$ cat config.mk
export PLATFORM = asap7
export DESIGN_NAME = req_priority_encoder_8to3
export DESIGN_NICKNAME = d
export VERILOG_FILES = /design/src/rtl/req_priority_encoder_8to3.sv
export SDC_FILE = /design/constraint.sdc
export NUM_CORES = 1
export LEC_CHECK = 0
export BUFFER_PORTS_ARGS = -buffer_cell BUFx2_ASAP7_75t_R
export CAP_MARGIN = 15
export CELL_PAD_IN_SITES_DETAIL_PLACEMENT = 0
export CELL_PAD_IN_SITES_GLOBAL_PLACEMENT = 2
export CORE_MARGIN = 1.5
export CORE_UTILIZATION = 37
export CORNER = BC
export DETAILED_ROUTE_END_ITERATION = 10
export PLACE_DENSITY = 0.78
export SYNTH_ARGS = -nofsm -noshare
export SYNTH_HDL_FRONTEND = slang
export SYNTH_SLANG_ARGS = --single-unit
$ cat constraint.sdc
# times in ps, capacitances in fF
create_clock -name clk -period 200 [get_ports clk]
set_clock_uncertainty 15 [all_clocks]
set_input_delay 0 -clock clk [delete_from_list [all_inputs] [get_ports clk]]
set_output_delay 0 -clock clk [all_outputs]
set_load 10 [all_outputs]
$ cat src/rtl/req_priority_encoder_8to3.sv
// Registered 74LS148-style 8-to-3 priority encoder with edge-captured, sticky
// active-low requests and a valid/ack handshake toward the consumer.
module req_priority_encoder_8to3 #(
  parameter int SYNC_STAGES = 2
) (
  input  logic       clk,
  input  logic       rst,
  input  logic       EI_n,
  input  logic [7:0] I_n,
  input  logic       ack,
  output logic [2:0] A_n,
  output logic       GS_n,
  output logic       valid,
  output logic       EO_n,
  output logic [7:0] pending
);

  typedef enum logic [0:0] {
    IDLE    = 1'b0,
    PRESENT = 1'b1
  } state_t;

  state_t                        state_r, state_next_s;
  logic [SYNC_STAGES-1:0][7:0]   sync_r;
  logic [7:0]                    hist_r;
  logic [2:0]                    code_r, code_next_s;
  logic [7:0]                    fall_s, set_s, clr_s, pending_next_s;
  logic                          eo_next_s;

  function automatic logic [2:0] highest_index(input logic [7:0] v);
    logic [2:0] idx;
    idx = 3'd0;
    for (int i = 0; i < 8; i++) begin
      if (v[i]) idx = i[2:0];
    end
    return idx;
  endfunction

  // A fall is synced-low with history still high; only armed lines count.
  assign fall_s = hist_r & ~sync_r[SYNC_STAGES-1];

  // Next-state, grant code and pending update.
  always_comb begin
    state_next_s = state_r;
    code_next_s  = code_r;
    clr_s        = 8'h00;
    case (state_r)
      IDLE: begin
        if (!EI_n && (pending != 8'h00)) begin
          state_next_s = PRESENT;
          code_next_s  = highest_index(pending);
        end else begin
          state_next_s = IDLE;
        end
      end
      PRESENT: begin
        if (ack) begin
          clr_s        = 8'h01 << code_r;
          state_next_s = IDLE;
        end else if (EI_n) begin
          state_next_s = IDLE;
        end else begin
          state_next_s = PRESENT;
        end
      end
      default: begin
        state_next_s = IDLE;
      end
    endcase
    if (EI_n) begin
      set_s = 8'h00;
    end else begin
      set_s = fall_s;
    end
    // Set is applied after clear so a same-cycle re-request survives the ack.
    pending_next_s = (pending & ~clr_s) | set_s;
    eo_next_s      = ~(!EI_n && (pending == 8'h00) && (state_r == IDLE));
  end

  // Synchronizer, history, FSM and registered outputs.
  always_ff @(posedge clk) begin
    if (rst) begin
      sync_r  <= '1;
      hist_r  <= 8'hFF;
      state_r <= IDLE;
      code_r  <= 3'd0;
      pending <= 8'h00;
      A_n     <= 3'b111;
      GS_n    <= 1'b1;
      valid   <= 1'b0;
      EO_n    <= 1'b1;
    end else begin
      sync_r  <= {sync_r[SYNC_STAGES-2:0], I_n};
      hist_r  <= sync_r[SYNC_STAGES-1];
      state_r <= state_next_s;
      code_r  <= code_next_s;
      pending <= pending_next_s;
      EO_n    <= eo_next_s;
      if (state_next_s == PRESENT) begin
        A_n   <= ~code_next_s;
        GS_n  <= 1'b0;
        valid <= 1'b1;
      end else begin
        A_n   <= 3'b111;
        GS_n  <= 1'b1;
        valid <= 1'b0;
      end
    end
  end

endmodule

==> results of run 1 <==
worst min-delay path by stage:
stage | from | slack [ps] | cells after the start | endpoint
2_1_floorplan | I_n[0] | -10 | 1 | sync_r[0]
3_3_place_gp | I_n[2] | 1 | 2 | sync_r[2]
3_5_place_dp | I_n[6] | 1 | 2 | sync_r[6]
4_1_cts | EI_n | 0.2 | 5 | EO_n
5_1_grt | EI_n | 1 | 5 | EO_n
6_report | EI_n | 0.1 | 5 | EO_n
repair_timing:
| action | in CTS | in global routing |
|---|---|---|
| endpoints found under the setup margin | 0 | 0 |
| hold buffers | 41 | 0 |
| hold endpoints to repair | 26 | 0 |
registers in the layout, indices dropped and copies added, names as in the netlist:
name / count
A_n: 3
EO_n: 1
GS_n: 1
code_r: 3
hist_r: 8
pending: 8
sync_r: 16
valid: 1
worst reg2reg max path: stages, from the launching register on:
cell	delay [ps]
DFFHQNx1	46
AND4x2	32
AOI211x1	27
OA211x2	41
NOR3x1	10
BUFx2	14
cell type report:
class / count / area [um^2] / share of cell area [%]
Tap cell: 54 / 1.57 / 5.67
Sequential cell: 41 / 12.0 / 43.1
Inverter: 29 / 1.28 / 4.62
Timing Repair Buffer: 71 / 5.25 / 18.9
Clock inverter: 1 / 0.0729 / 0.263
Multi-Input combinational cell: 68 / 7.07 / 25.5
Clock buffer: 7 / 0.554 / 2.00
cells in the mapped netlist (all sizes together):
library cell  instances
BUF                   4
OA211                 1
DFFHQN               41
OA21                  3
OR4                   7
AND4                  3
NAND2                18
AO33                  7
AOI211                1
AND5                  1
NOR3                  3
OA33                  1
AO21                  2
OR2                  10
NOR2                  4
AND3                  1
INV                  29
OR3                   4
AND2                  2
kinds of logic (layout without fill, tap and decap cells):
group	after synthesis	in the layout	share of synthesized area, %
AO/OA/AOI/OAI	15	15	9.41
buffers and inverters	33	108	7.64
flip-flops	41	41	58.0
AND/OR/NAND/NOR	53	53	24.9
per-layer routing:
metal	share of wire [%]	vias up
M1	-	612
M6	0	0
M2	36	749
M4	7.1	19
M3	53	50
M7	0	-
M5	3.1	0
power breakdown:
part | leakage (nW) | switching (W) | internal (W)
Sequential | 5.79 | 0.0000103 | 0.000324
Combinational | 10.5 | 0.0000540 | 0.0000467
Clock | 0.397 | 0.0000980 | 0.0000549
Total | 16.7 | 0.000162 | 0.000425
metrics by stage:
step	setup WS [ps]	power, W
final	10.8	0.000588
after global routing	4.54	0.000606
after CTS	9.97	0.000592
after detailed placement	12.9	0.000429
after global placement	14.7	0.000429
after floorplan	16.2	0.000411
==> summary.md, run 1 <==
| Metric | Value |
|---|---|
| Ys Warns | `1` |
| PostCTS Resize Cnt | `0` |
| # IOs | `26` |
| Reg2Reg Setup Slack | `11 ps` |
| GRT Total Usage | `4.23%` |
| Status | `complete, no violations` |
| Wire length on M3 | `188 um` |
| Vias in the first global route | `1,453` |
| Area contributors post-synth | `DFFHQNx1 58%, NAND2x1 7.6%, INVx1 5.9%, AO33x2 5.0%, OR2x2 4.2%` |
| Worst setup path endpoint | `code_r[0]` |
| Post-Synthesis Net Count | `154` |
| Worst flop-to-flop path endpoint | `code_r[0]` |
| Sum of negative setup slack | `0 ps` |
| Die Wd | `10.5 um` |
| Most frequent cells in the layout | `72 x BUFx2, 41 x DFFHQNx1, 28 x INVx1, 18 x NAND2x1, 10 x OR2x2` |
| TritonCTS clock tree | `done` |
| GP Congestion | `0.499` |
| Port Buffers | `25` |
| CTS Root Cell | `BUFx2` |
| WS Path Type | `reg -> reg` |
| Final worst-path cycle share | `94.6%` |
| Max Cap Viol | `0` |
| NumNets Final | `228` |
| Reg2Reg Depth | `5` |
| Global route total overflow | `0` |
| M2 WL | `126 um` |
| CP Cell Sequence | `AND4x2, AOI211x1, OA211x2, NOR3x1, BUFx2` |
| CP delay by family, top | `compound AO/OA/AOI/OAI gates` |
| Gr busiest metal | `M3` |
| CP max FO | `4` |
| Max Clock Freq | `5.29 GHz` |
| Htree depth | `2` |
| GR Layer Usage M2 | `7.37%` |
| Via count | `1,430` |
| M4 Resource Use GR | `2.19%` |
| Largest net degree at the start of global routing | `13` |
| Minimum clock period | `189 ps` |
| CP startpoint kind | `register` |
| Placed insts | `222` |
| Crit end category | `register` |
| Clock Path Buffers | `2` |
| Req. time, crit path | `220 ps` |
| Register clock-pin slew on the reported worst setup and hold paths | `27 ps` |
| Worst-skew pair later-pin latency | `39 ps` |
| Area leader, netlist | `DFFHQNx1` |
| Post-DP HPWL | `254 um` |
| # clock sinks | `41` |
| Drt via density | `5.28` |
| Synthesized area | `20.6 um^2` |
| Critical R2R Launch | `pending[4]` |
| First-pass GRT wire length | `594 um` |
| Endpoints failing setup | `0` |
| Final wirelength | `352 um` |
| Peak VDD IR | `3.14 mV` |
| Fin. max-slew vios | `0` |
| Slew margin rel. | `83.0%` |
| Buf/Inv on CP | `1` |
| Grt M3 use | `9.39%` |
| Setup Buffers After CTS | `0` |
| WL M4 | `25 um` |
| Worst setup startpoint | `pending[4]` |
| Sequential share of the synthesized area | `58.0%` |
| Most common cell after layout, fill and taps aside | `BUFx2` |
| Cts bufs inserted | `5` |
| Syn Area/Cell | `0.145 um^2` |
| Area Growth Syn to Fin | `34.7%` |
| 1st-iter DRT viols | `12` |
| CP arrival | `209 ps` |
| Iteration count of the initial detailed-routing pass | `2` |
| Area after DPL | `24.1 um^2` |
| # rows | `27` |
| Hold Slack | `0.133 ps` |
| Setup repair after global routing missed its margin | `no` |
| Die area | `109 um^2` |
| Fillcell total | `268` |
| Syn Inst Count | `142` |
| PwrDens | `21,200 nW/um^2` |
| Post-Layout Cell Count | `271` |
| Avg WL per Cell | `1.30 um` |
| Die H | `10.5 um` |
| Synth Register Bits | `41` |
| HP Class | `in -> reg` |
| Final hold vios | `0` |
| Stages on worst setup path | `5` |
| Top cell type's share of synthesized area | `58.0%` |
| Slew @ Worst Pin | `54.3 ps` |
| Antenna Cells | `0` |
| Final core utilization | `51.5%` |
| Starting density of the core | `38.2%` |
| DRC violations left | `0` |
| Share of cells above drive strength 1 | `50.2%` |
| DRT antenna net count | `0` |
| Core area | `53.9 um^2` |
| Lkg Pwr | `16.7 nW` |
| Design area | `27.8 um^2` |
| Netlist cell types | `22` |
| CP max-delay cell | `DFFHQNx1` |
| Critical Path Max Stage Delay | `46 ps` |
Power figures use the tool's default switching activity.
==> inputs of run 2 (changes only) <==
--- a/config.mk
+++ b/config.mk
@@ -13,4 +13,5 @@
 export CORE_UTILIZATION = 37
 export CORNER = BC
+export CTS_CLUSTER_DIAMETER = 40
 export DETAILED_ROUTE_END_ITERATION = 10
 export PLACE_DENSITY = 0.78
==> constraint.sdc (replaced) <==
# times in ps, capacitances in fF
create_clock -name clk -period 200 [get_ports clk]
set_clock_uncertainty 15 [all_clocks]
set_input_delay 40 -clock clk [delete_from_list [all_inputs] [get_ports clk]]
set_output_delay 40 -clock clk [all_outputs]
set_load 10 [all_outputs]
==> run 2 against run 1 <==
  * Final area fell by 5.9%
  * Via count is 13% lower
  * First-iteration DRC count unchanged
  * Sequential share of layout area up 2.7 points
  * Sequential power is essentially flat
  * Clock power grew 82%
  * Die area stayed put
  * Fmax is 0.72% lower
  * Power is 19% higher
  * Critical endpoint is now valid
  * Largest cell class unchanged
  * Largest power group unchanged
==> summary.md, run 2 (synthesized netlist as in run 1, its figures left out) <==
| Metric | Value |
|---|---|
| Status | `complete, no violations` |
| Hold Slack | `7.12 ps (+6.99 ps)` |
| Lkg Pwr | `15.9 nW (-4.6%)` |
| Slew @ Worst Pin | `45.4 ps (-8.87 ps)` |
| CP startpoint kind | `register` |
| Endpoints failing setup | `0 (unchanged)` |
| # IOs | `26 (unchanged)` |
| Global route total overflow | `0 (unchanged)` |
| CP delay by family, top | `buffers and inverters` |
| Vias in the first global route | `1,209 (-17%)` |
| First-pass GRT wire length | `530 um (-11%)` |
| Largest net degree at the start of global routing | `16 (+3)` |
| Cts bufs inserted | `5 (unchanged)` |
| CP arrival | `136 ps (-73 ps)` |
| Design area | `26.1 um^2 (-5.9%)` |
| GP Congestion | `0.502 (+0.42%)` |
| CP max-delay cell | `DFFHQNx1` |
| TritonCTS clock tree | `done` |
| Reg2Reg Setup Slack | `13 ps (+2 ps)` |
| Clock Path Buffers | `2 (unchanged)` |
| Setup repair after global routing missed its margin | `no` |
| Final hold vios | `0 (unchanged)` |
| NumNets Final | `196 (-14%)` |
| Req. time, crit path | `145 ps (-75 ps)` |
| Critical Path Max Stage Delay | `47 ps (about the same)` |
| Crit end category | `output port` |
| Area after DPL | `24.1 um^2 (unchanged)` |
| Worst-skew pair later-pin latency | `40 ps (about the same)` |
| GRT Total Usage | `3.85% (-0.38 points)` |
| Minimum clock period | `191 ps (+1.38 ps)` |
| Final wirelength | `325 um (-7.7%)` |
| Largest register by flop count | `sync_r` |
| Setup Buffers After CTS | `0 (unchanged)` |
| HP Class | `in -> reg` |
| Most common cell after layout, fill and taps aside | `DFFHQNx1` |
| Buf/Inv on CP | `2 (+1)` |
| Iteration count of the initial detailed-routing pass | `3 (+1)` |
| Post-DP HPWL | `265 um (+4.6%)` |
| CP max FO | `7 (+3)` |
| Regs by FF count | `sync_r: 16 flops, hist_r: 8 flops, pending: 8 flops` |
| Share of cells above drive strength 1 | `41.6% (-8.6 points)` |
| Area Growth Syn to Fin | `26.8%` |
| Die area | `109 um^2 (unchanged)` |
| CTS Root Cell | `BUFx2` |
| Final worst-path cycle share | `95.3% (+0.69 points)` |
| Slew margin rel. | `85.8% (+2.8 points)` |
| Power, Total | `0.000698 W (+19%)` |
| Avg WL per Cell | `1.36 um (+4.7%)` |
| 1st-iter DRT viols | `12 (unchanged)` |
| Fillcell total | `265 (-1.1%)` |
| Register clock-pin slew on the reported worst setup and hold paths | `30 ps (+3 ps)` |
| Max Cap Viol | `0 (unchanged)` |
| DRT antenna net count | `0 (unchanged)` |
| PwrDens | `26,700 nW/um^2 (+26%)` |
| Via count | `1,247 (-13%)` |
| CP Cell Sequence | `INVx2, BUFx2` |
| # clock sinks | `41 (unchanged)` |
| Drt via density | `5.22 (-1.1%)` |
| Starting density of the core | `38.2% (unchanged)` |
| Max FFs per register | `16 (unchanged)` |
| Die H | `10.5 um (unchanged)` |
| Die Wd | `10.5 um (unchanged)` |
| WS Path Type | `reg -> out` |
| Peak VDD IR | `6.84 mV (+120%)` |
| Antenna Cells | `0 (unchanged)` |
| Max Clock Freq | `5.25 GHz (-0.72%)` |
| Htree depth | `2 (unchanged)` |
| Sum of negative setup slack | `0 ps (unchanged)` |
| Fin. max-slew vios | `0 (unchanged)` |
| Most frequent cells in the layout | `41 x DFFHQNx1, 39 x BUFx2, 28 x INVx1, 18 x NAND2x1, 10 x OR2x2` |
| Core area | `53.9 um^2 (unchanged)` |
| Port Buffers | `25 (unchanged)` |
| # rows | `27 (unchanged)` |
| DRC violations left | `0 (unchanged)` |
## run 2: changes by cell type in the layout (fill, tap and decap cells not counted)
cell,before,now
BUFx4f,1,0
INVx3,1,0
BUFx24,0,2
BUFx3,5,6
BUFx2,72,39
## run 2: where the power goes
| part | leakage (nW) | switching (W) | internal, W |
|---|---|---|---|
| clock | 1.17 | 0.000105 | 0.000173 |
| sequential | 5.79 | 0.0000102 | 0.000324 |
| combinational | 8.97 | 0.0000502 | 0.0000358 |
## run 2: worst paths after layout
check | depth (start not counted) | end | from
max | 2 | valid | valid
min | 3 | sync_r[5] | I_n[5]
max reg2reg | 4 | A_n[0] | pending[4]
min reg2reg | 1 | sync_r[8] | sync_r[0]
## run 2: area by class of cell
| type | instances | area [um^2] | share of cell area (%) |
|---|---|---|---|
| well taps | 54 | 1.57 | 6.03 |
| clock buffers | 8 | 1.31 | 5.02 |
| flip-flops and latches | 41 | 12.0 | 45.8 |
| inverters | 29 | 1.28 | 4.91 |
| multi-input cells | 68 | 7.07 | 27.1 |
| repair buffers | 39 | 2.93 | 11.2 |
## run 2: worst register-to-register path: stages (launching register included)
cell and delay [ps]:
DFFHQNx1 48, AND4x2 31, AOI211x1 27, OA211x2 42, OR3x2 24
## run 2: layer usage
layer | part of all wire, % | wire [um] | global-route usage, %
M3 | 51 | 167 | 8.10
M6 | 0 | 0 | 0
M5 | 3.1 | 10 | 1.32
M7 | 0 | 0 | 0
M4 | 8.9 | 29 | 2.19
M2 | 36 | 118 | 7.06
## run 2: metrics by stage
step	instances	utilization, %	setup slack (ps)
finish	239	48.4	9.46
global route	239	48.4	3.09
CTS	239	48.4	5.34
detailed placement	222	44.8	12.0
global placement	222	44.8	15.1
floorplan	142	-	16.2
## run 2: what timing repair did
item,in CTS,in global routing
hold buffers,9,0
gates resized for setup,0,1
endpoints found under the hold margin,10,0
endpoints found under the setup margin,0,1
==> inputs of run 3 (changes only) <==
CORE_ASPECT_RATIO = 0.75   (was not set)
CTS_CLUSTER_SIZE = 24   (was not set)
==> run 3 against run 2 <==
  * Hold slack improved by 1.3 ps
  * Final cell count decreased by 4.2%
  * Final area decreased by 2.8%
  * Critical path depth unchanged
  * Utilization decreased by 0.81 points
  * Wire length increased by 11%
  * Critical endpoint unchanged
==> summary.md, run 3 (synthesized netlist as in run 1, its figures left out) <==
| Metric | Value |
|---|---|
| Antenna Cells | `0 (unchanged)` |
| Largest net degree at the start of global routing | `13 (-3)` |
| Clock Path Buffers | `2 (unchanged)` |
| TritonCTS clock tree | `done` |
| Vias in the first global route | `1,289 (+6.6%)` |
| Cts bufs inserted | `5 (unchanged)` |
| Area after DPL | `23.8 um^2 (-1.3%)` |
| Post-DP HPWL | `273 um (+2.9%)` |
| Most frequent cells in the layout | `41 x DFFHQNx1, 39 x BUFx2, 28 x INVx1, 18 x NAND2x1, 10 x OR2x2` |
| Area Growth Syn to Fin | `23.3%` |
| Global route total overflow | `0 (unchanged)` |
| GRT Total Usage | `4.23% (+0.38 points)` |
| DRT antenna net count | `0 (unchanged)` |
| Slew margin rel. | `77.3% (-8.5 points)` |
| Reg2Reg Setup Slack | `27 ps (+15 ps)` |
| CP startpoint kind | `register` |
| Starting density of the core | `38.6% (+0.44 points)` |
| 1st-iter DRT viols | `41 (+29)` |
| Htree depth | `2 (unchanged)` |
| Max Clock Freq | `5.23 GHz (-0.30%)` |
| Die H | `9.46 um (-9.5%)` |
| Placed insts | `213 (-4.1%)` |
| Iteration count of the initial detailed-routing pass | `4 (+1)` |
| Port Buffers | `25 (unchanged)` |
| Max Cap Viol | `0 (unchanged)` |
| Lkg Pwr | `15.2 nW (-4.5%)` |
| Req. time, crit path | `145 ps (about the same)` |
| First-pass GRT wire length | `585 um (+10%)` |
| GP Congestion | `0.538 (+7.2%)` |
| Via count | `1,308 (+4.9%)` |
| Final hold vios | `0 (unchanged)` |
| DRC violations left | `0 (unchanged)` |
| Fillcell total | `284 (+7.2%)` |
| Avg WL per Cell | `1.57 um (+16%)` |
| Post-Layout Cell Count | `229 (-4.2%)` |
| Power, Total | `0.000634 W (-9.3%)` |
| Crit end category | `output port` |
| NumNets Final | `195 (-0.51%)` |
| Setup ws final | `8.89 ps (-0.572 ps)` |
| Reg2Reg Depth | `4 (unchanged)` |
| # clock sinks | `41 (unchanged)` |
| Design area | `25.4 um^2 (-2.8%)` |
| Regs by FF count | `sync_r: 16 flops, hist_r: 8 flops, pending: 8 flops` |
| Register Area | `12.0 um^2 (unchanged)` |
| Status | `complete, no violations` |
| Die area | `110 um^2 (+0.44%)` |
| Setup repair after global routing missed its margin | `no` |
| WS Path Type | `reg -> out` |
| Worst-skew pair later-pin latency | `39 ps (about the same)` |
| # rows | `23 (-15%)` |
| Largest register by flop count | `sync_r` |
| Final wirelength | `360 um (+11%)` |
| Final worst-path cycle share | `95.6% (+0.29 points)` |
| Peak VDD IR | `6.58 mV (-3.7%)` |
| Register clock-pin slew on the reported worst setup and hold paths | `27 ps (-3 ps)` |
| Core area | `53.3 um^2 (-1.1%)` |
| Most common cell after layout, fill and taps aside | `DFFHQNx1` |
| CTS Root Cell | `BUFx2` |
| Multi-input gate area | `7.07 um^2 (unchanged)` |
| Share of cells above drive strength 1 | `41.0% (-0.64 points)` |
| PwrDens | `24,900 nW/um^2 (-6.7%)` |
| CP max FO | `7 (unchanged)` |
| Max FFs per register | `16 (unchanged)` |
| Setup WS pre-CTS | `25.9 ps (+13.9 ps)` |
| Hold Path Depth | `3 (unchanged)` |
| CP arrival | `136 ps (about the same)` |
| Slew @ Worst Pin | `72.6 ps (+27.2 ps)` |
| Die Wd | `11.6 um (+11%)` |
| Sum of negative setup slack | `0 ps (unchanged)` |
| HP Class | `in -> reg` |
| # IOs | `26 (unchanged)` |
| Endpoints failing setup | `0 (unchanged)` |
| Fin. max-slew vios | `0 (unchanged)` |
| Drt via density | `5.71 (+9.5%)` |
| Minimum clock period | `191 ps (+0.572 ps)` |
==> run 3: changes by cell type in the layout (fill, tap and decap cells not counted) <==
cell,delta
BUFx4f,+1
BUFx3,-2
BUFx24,-1
==> run 3: cell type report <==
class	instances	share of cell area, %
timing repair buffer	38	11.1
multi-input combinational	68	27.8
sequential	41	47.1
clock buffer	7	3.62
tap	46	5.28
inverter	29	5.05
==> run 3: final timing paths <==
| path | start | endpoint |
|---|---|---|
| worst min register to register | sync_r[6] | sync_r[14] |
| worst max-delay path | valid | valid |
| worst max register to register | pending[7] | A_n[0] |
| worst min-delay path | I_n[5] | sync_r[5] |
==> run 3: repair_timing <==
action	in CTS	in global routing
endpoints found under the hold margin	11	0
hold buffers	9	0
gates resized for setup	0	0
setup buffers	0	0
==> run 3: report_power, final <==
part	total (W)	internal, W	switching [W]
clock network	0.000211	0.000112	0.0000992
registers	0.000335	0.000324	0.0000110
logic	0.0000875	0.0000363	0.0000512
total	0.000634	0.000472	0.000161
==> run 3: metrics by stage <==
step,utilization (%),hold WS (ps)
2_1_floorplan,-,15.4
5_1_grt,47.6,6.21
4_1_cts,47.6,7.51
6_report,47.6,8.38
3_5_place_dp,44.7,15.6
3_3_place_gp,44.7,15.5
==> run 3: worst max-delay path, stage by stage, from the launching register on <==
cell and delay, ps:
DFFHQNx1 47, INVx2 19, BUFx2 30
==> run 3: metal layers <==
| layer | wire, um | vias to the layer above | global-route usage, % | part of all wire [%] |
|---|---|---|---|---|
| M1 | - | 545 | - | - |
| M2 | 155 | 678 | 8.99 | 43 |
| M3 | 161 | 66 | 7.86 | 45 |
| M4 | 28 | 19 | 2.17 | 7.8 |
| M5 | 15 | 0 | 1.76 | 4.2 |
| M6 | 0 | 0 | 0 | 0 |
| M7 | 0 | - | 0 | 0 |
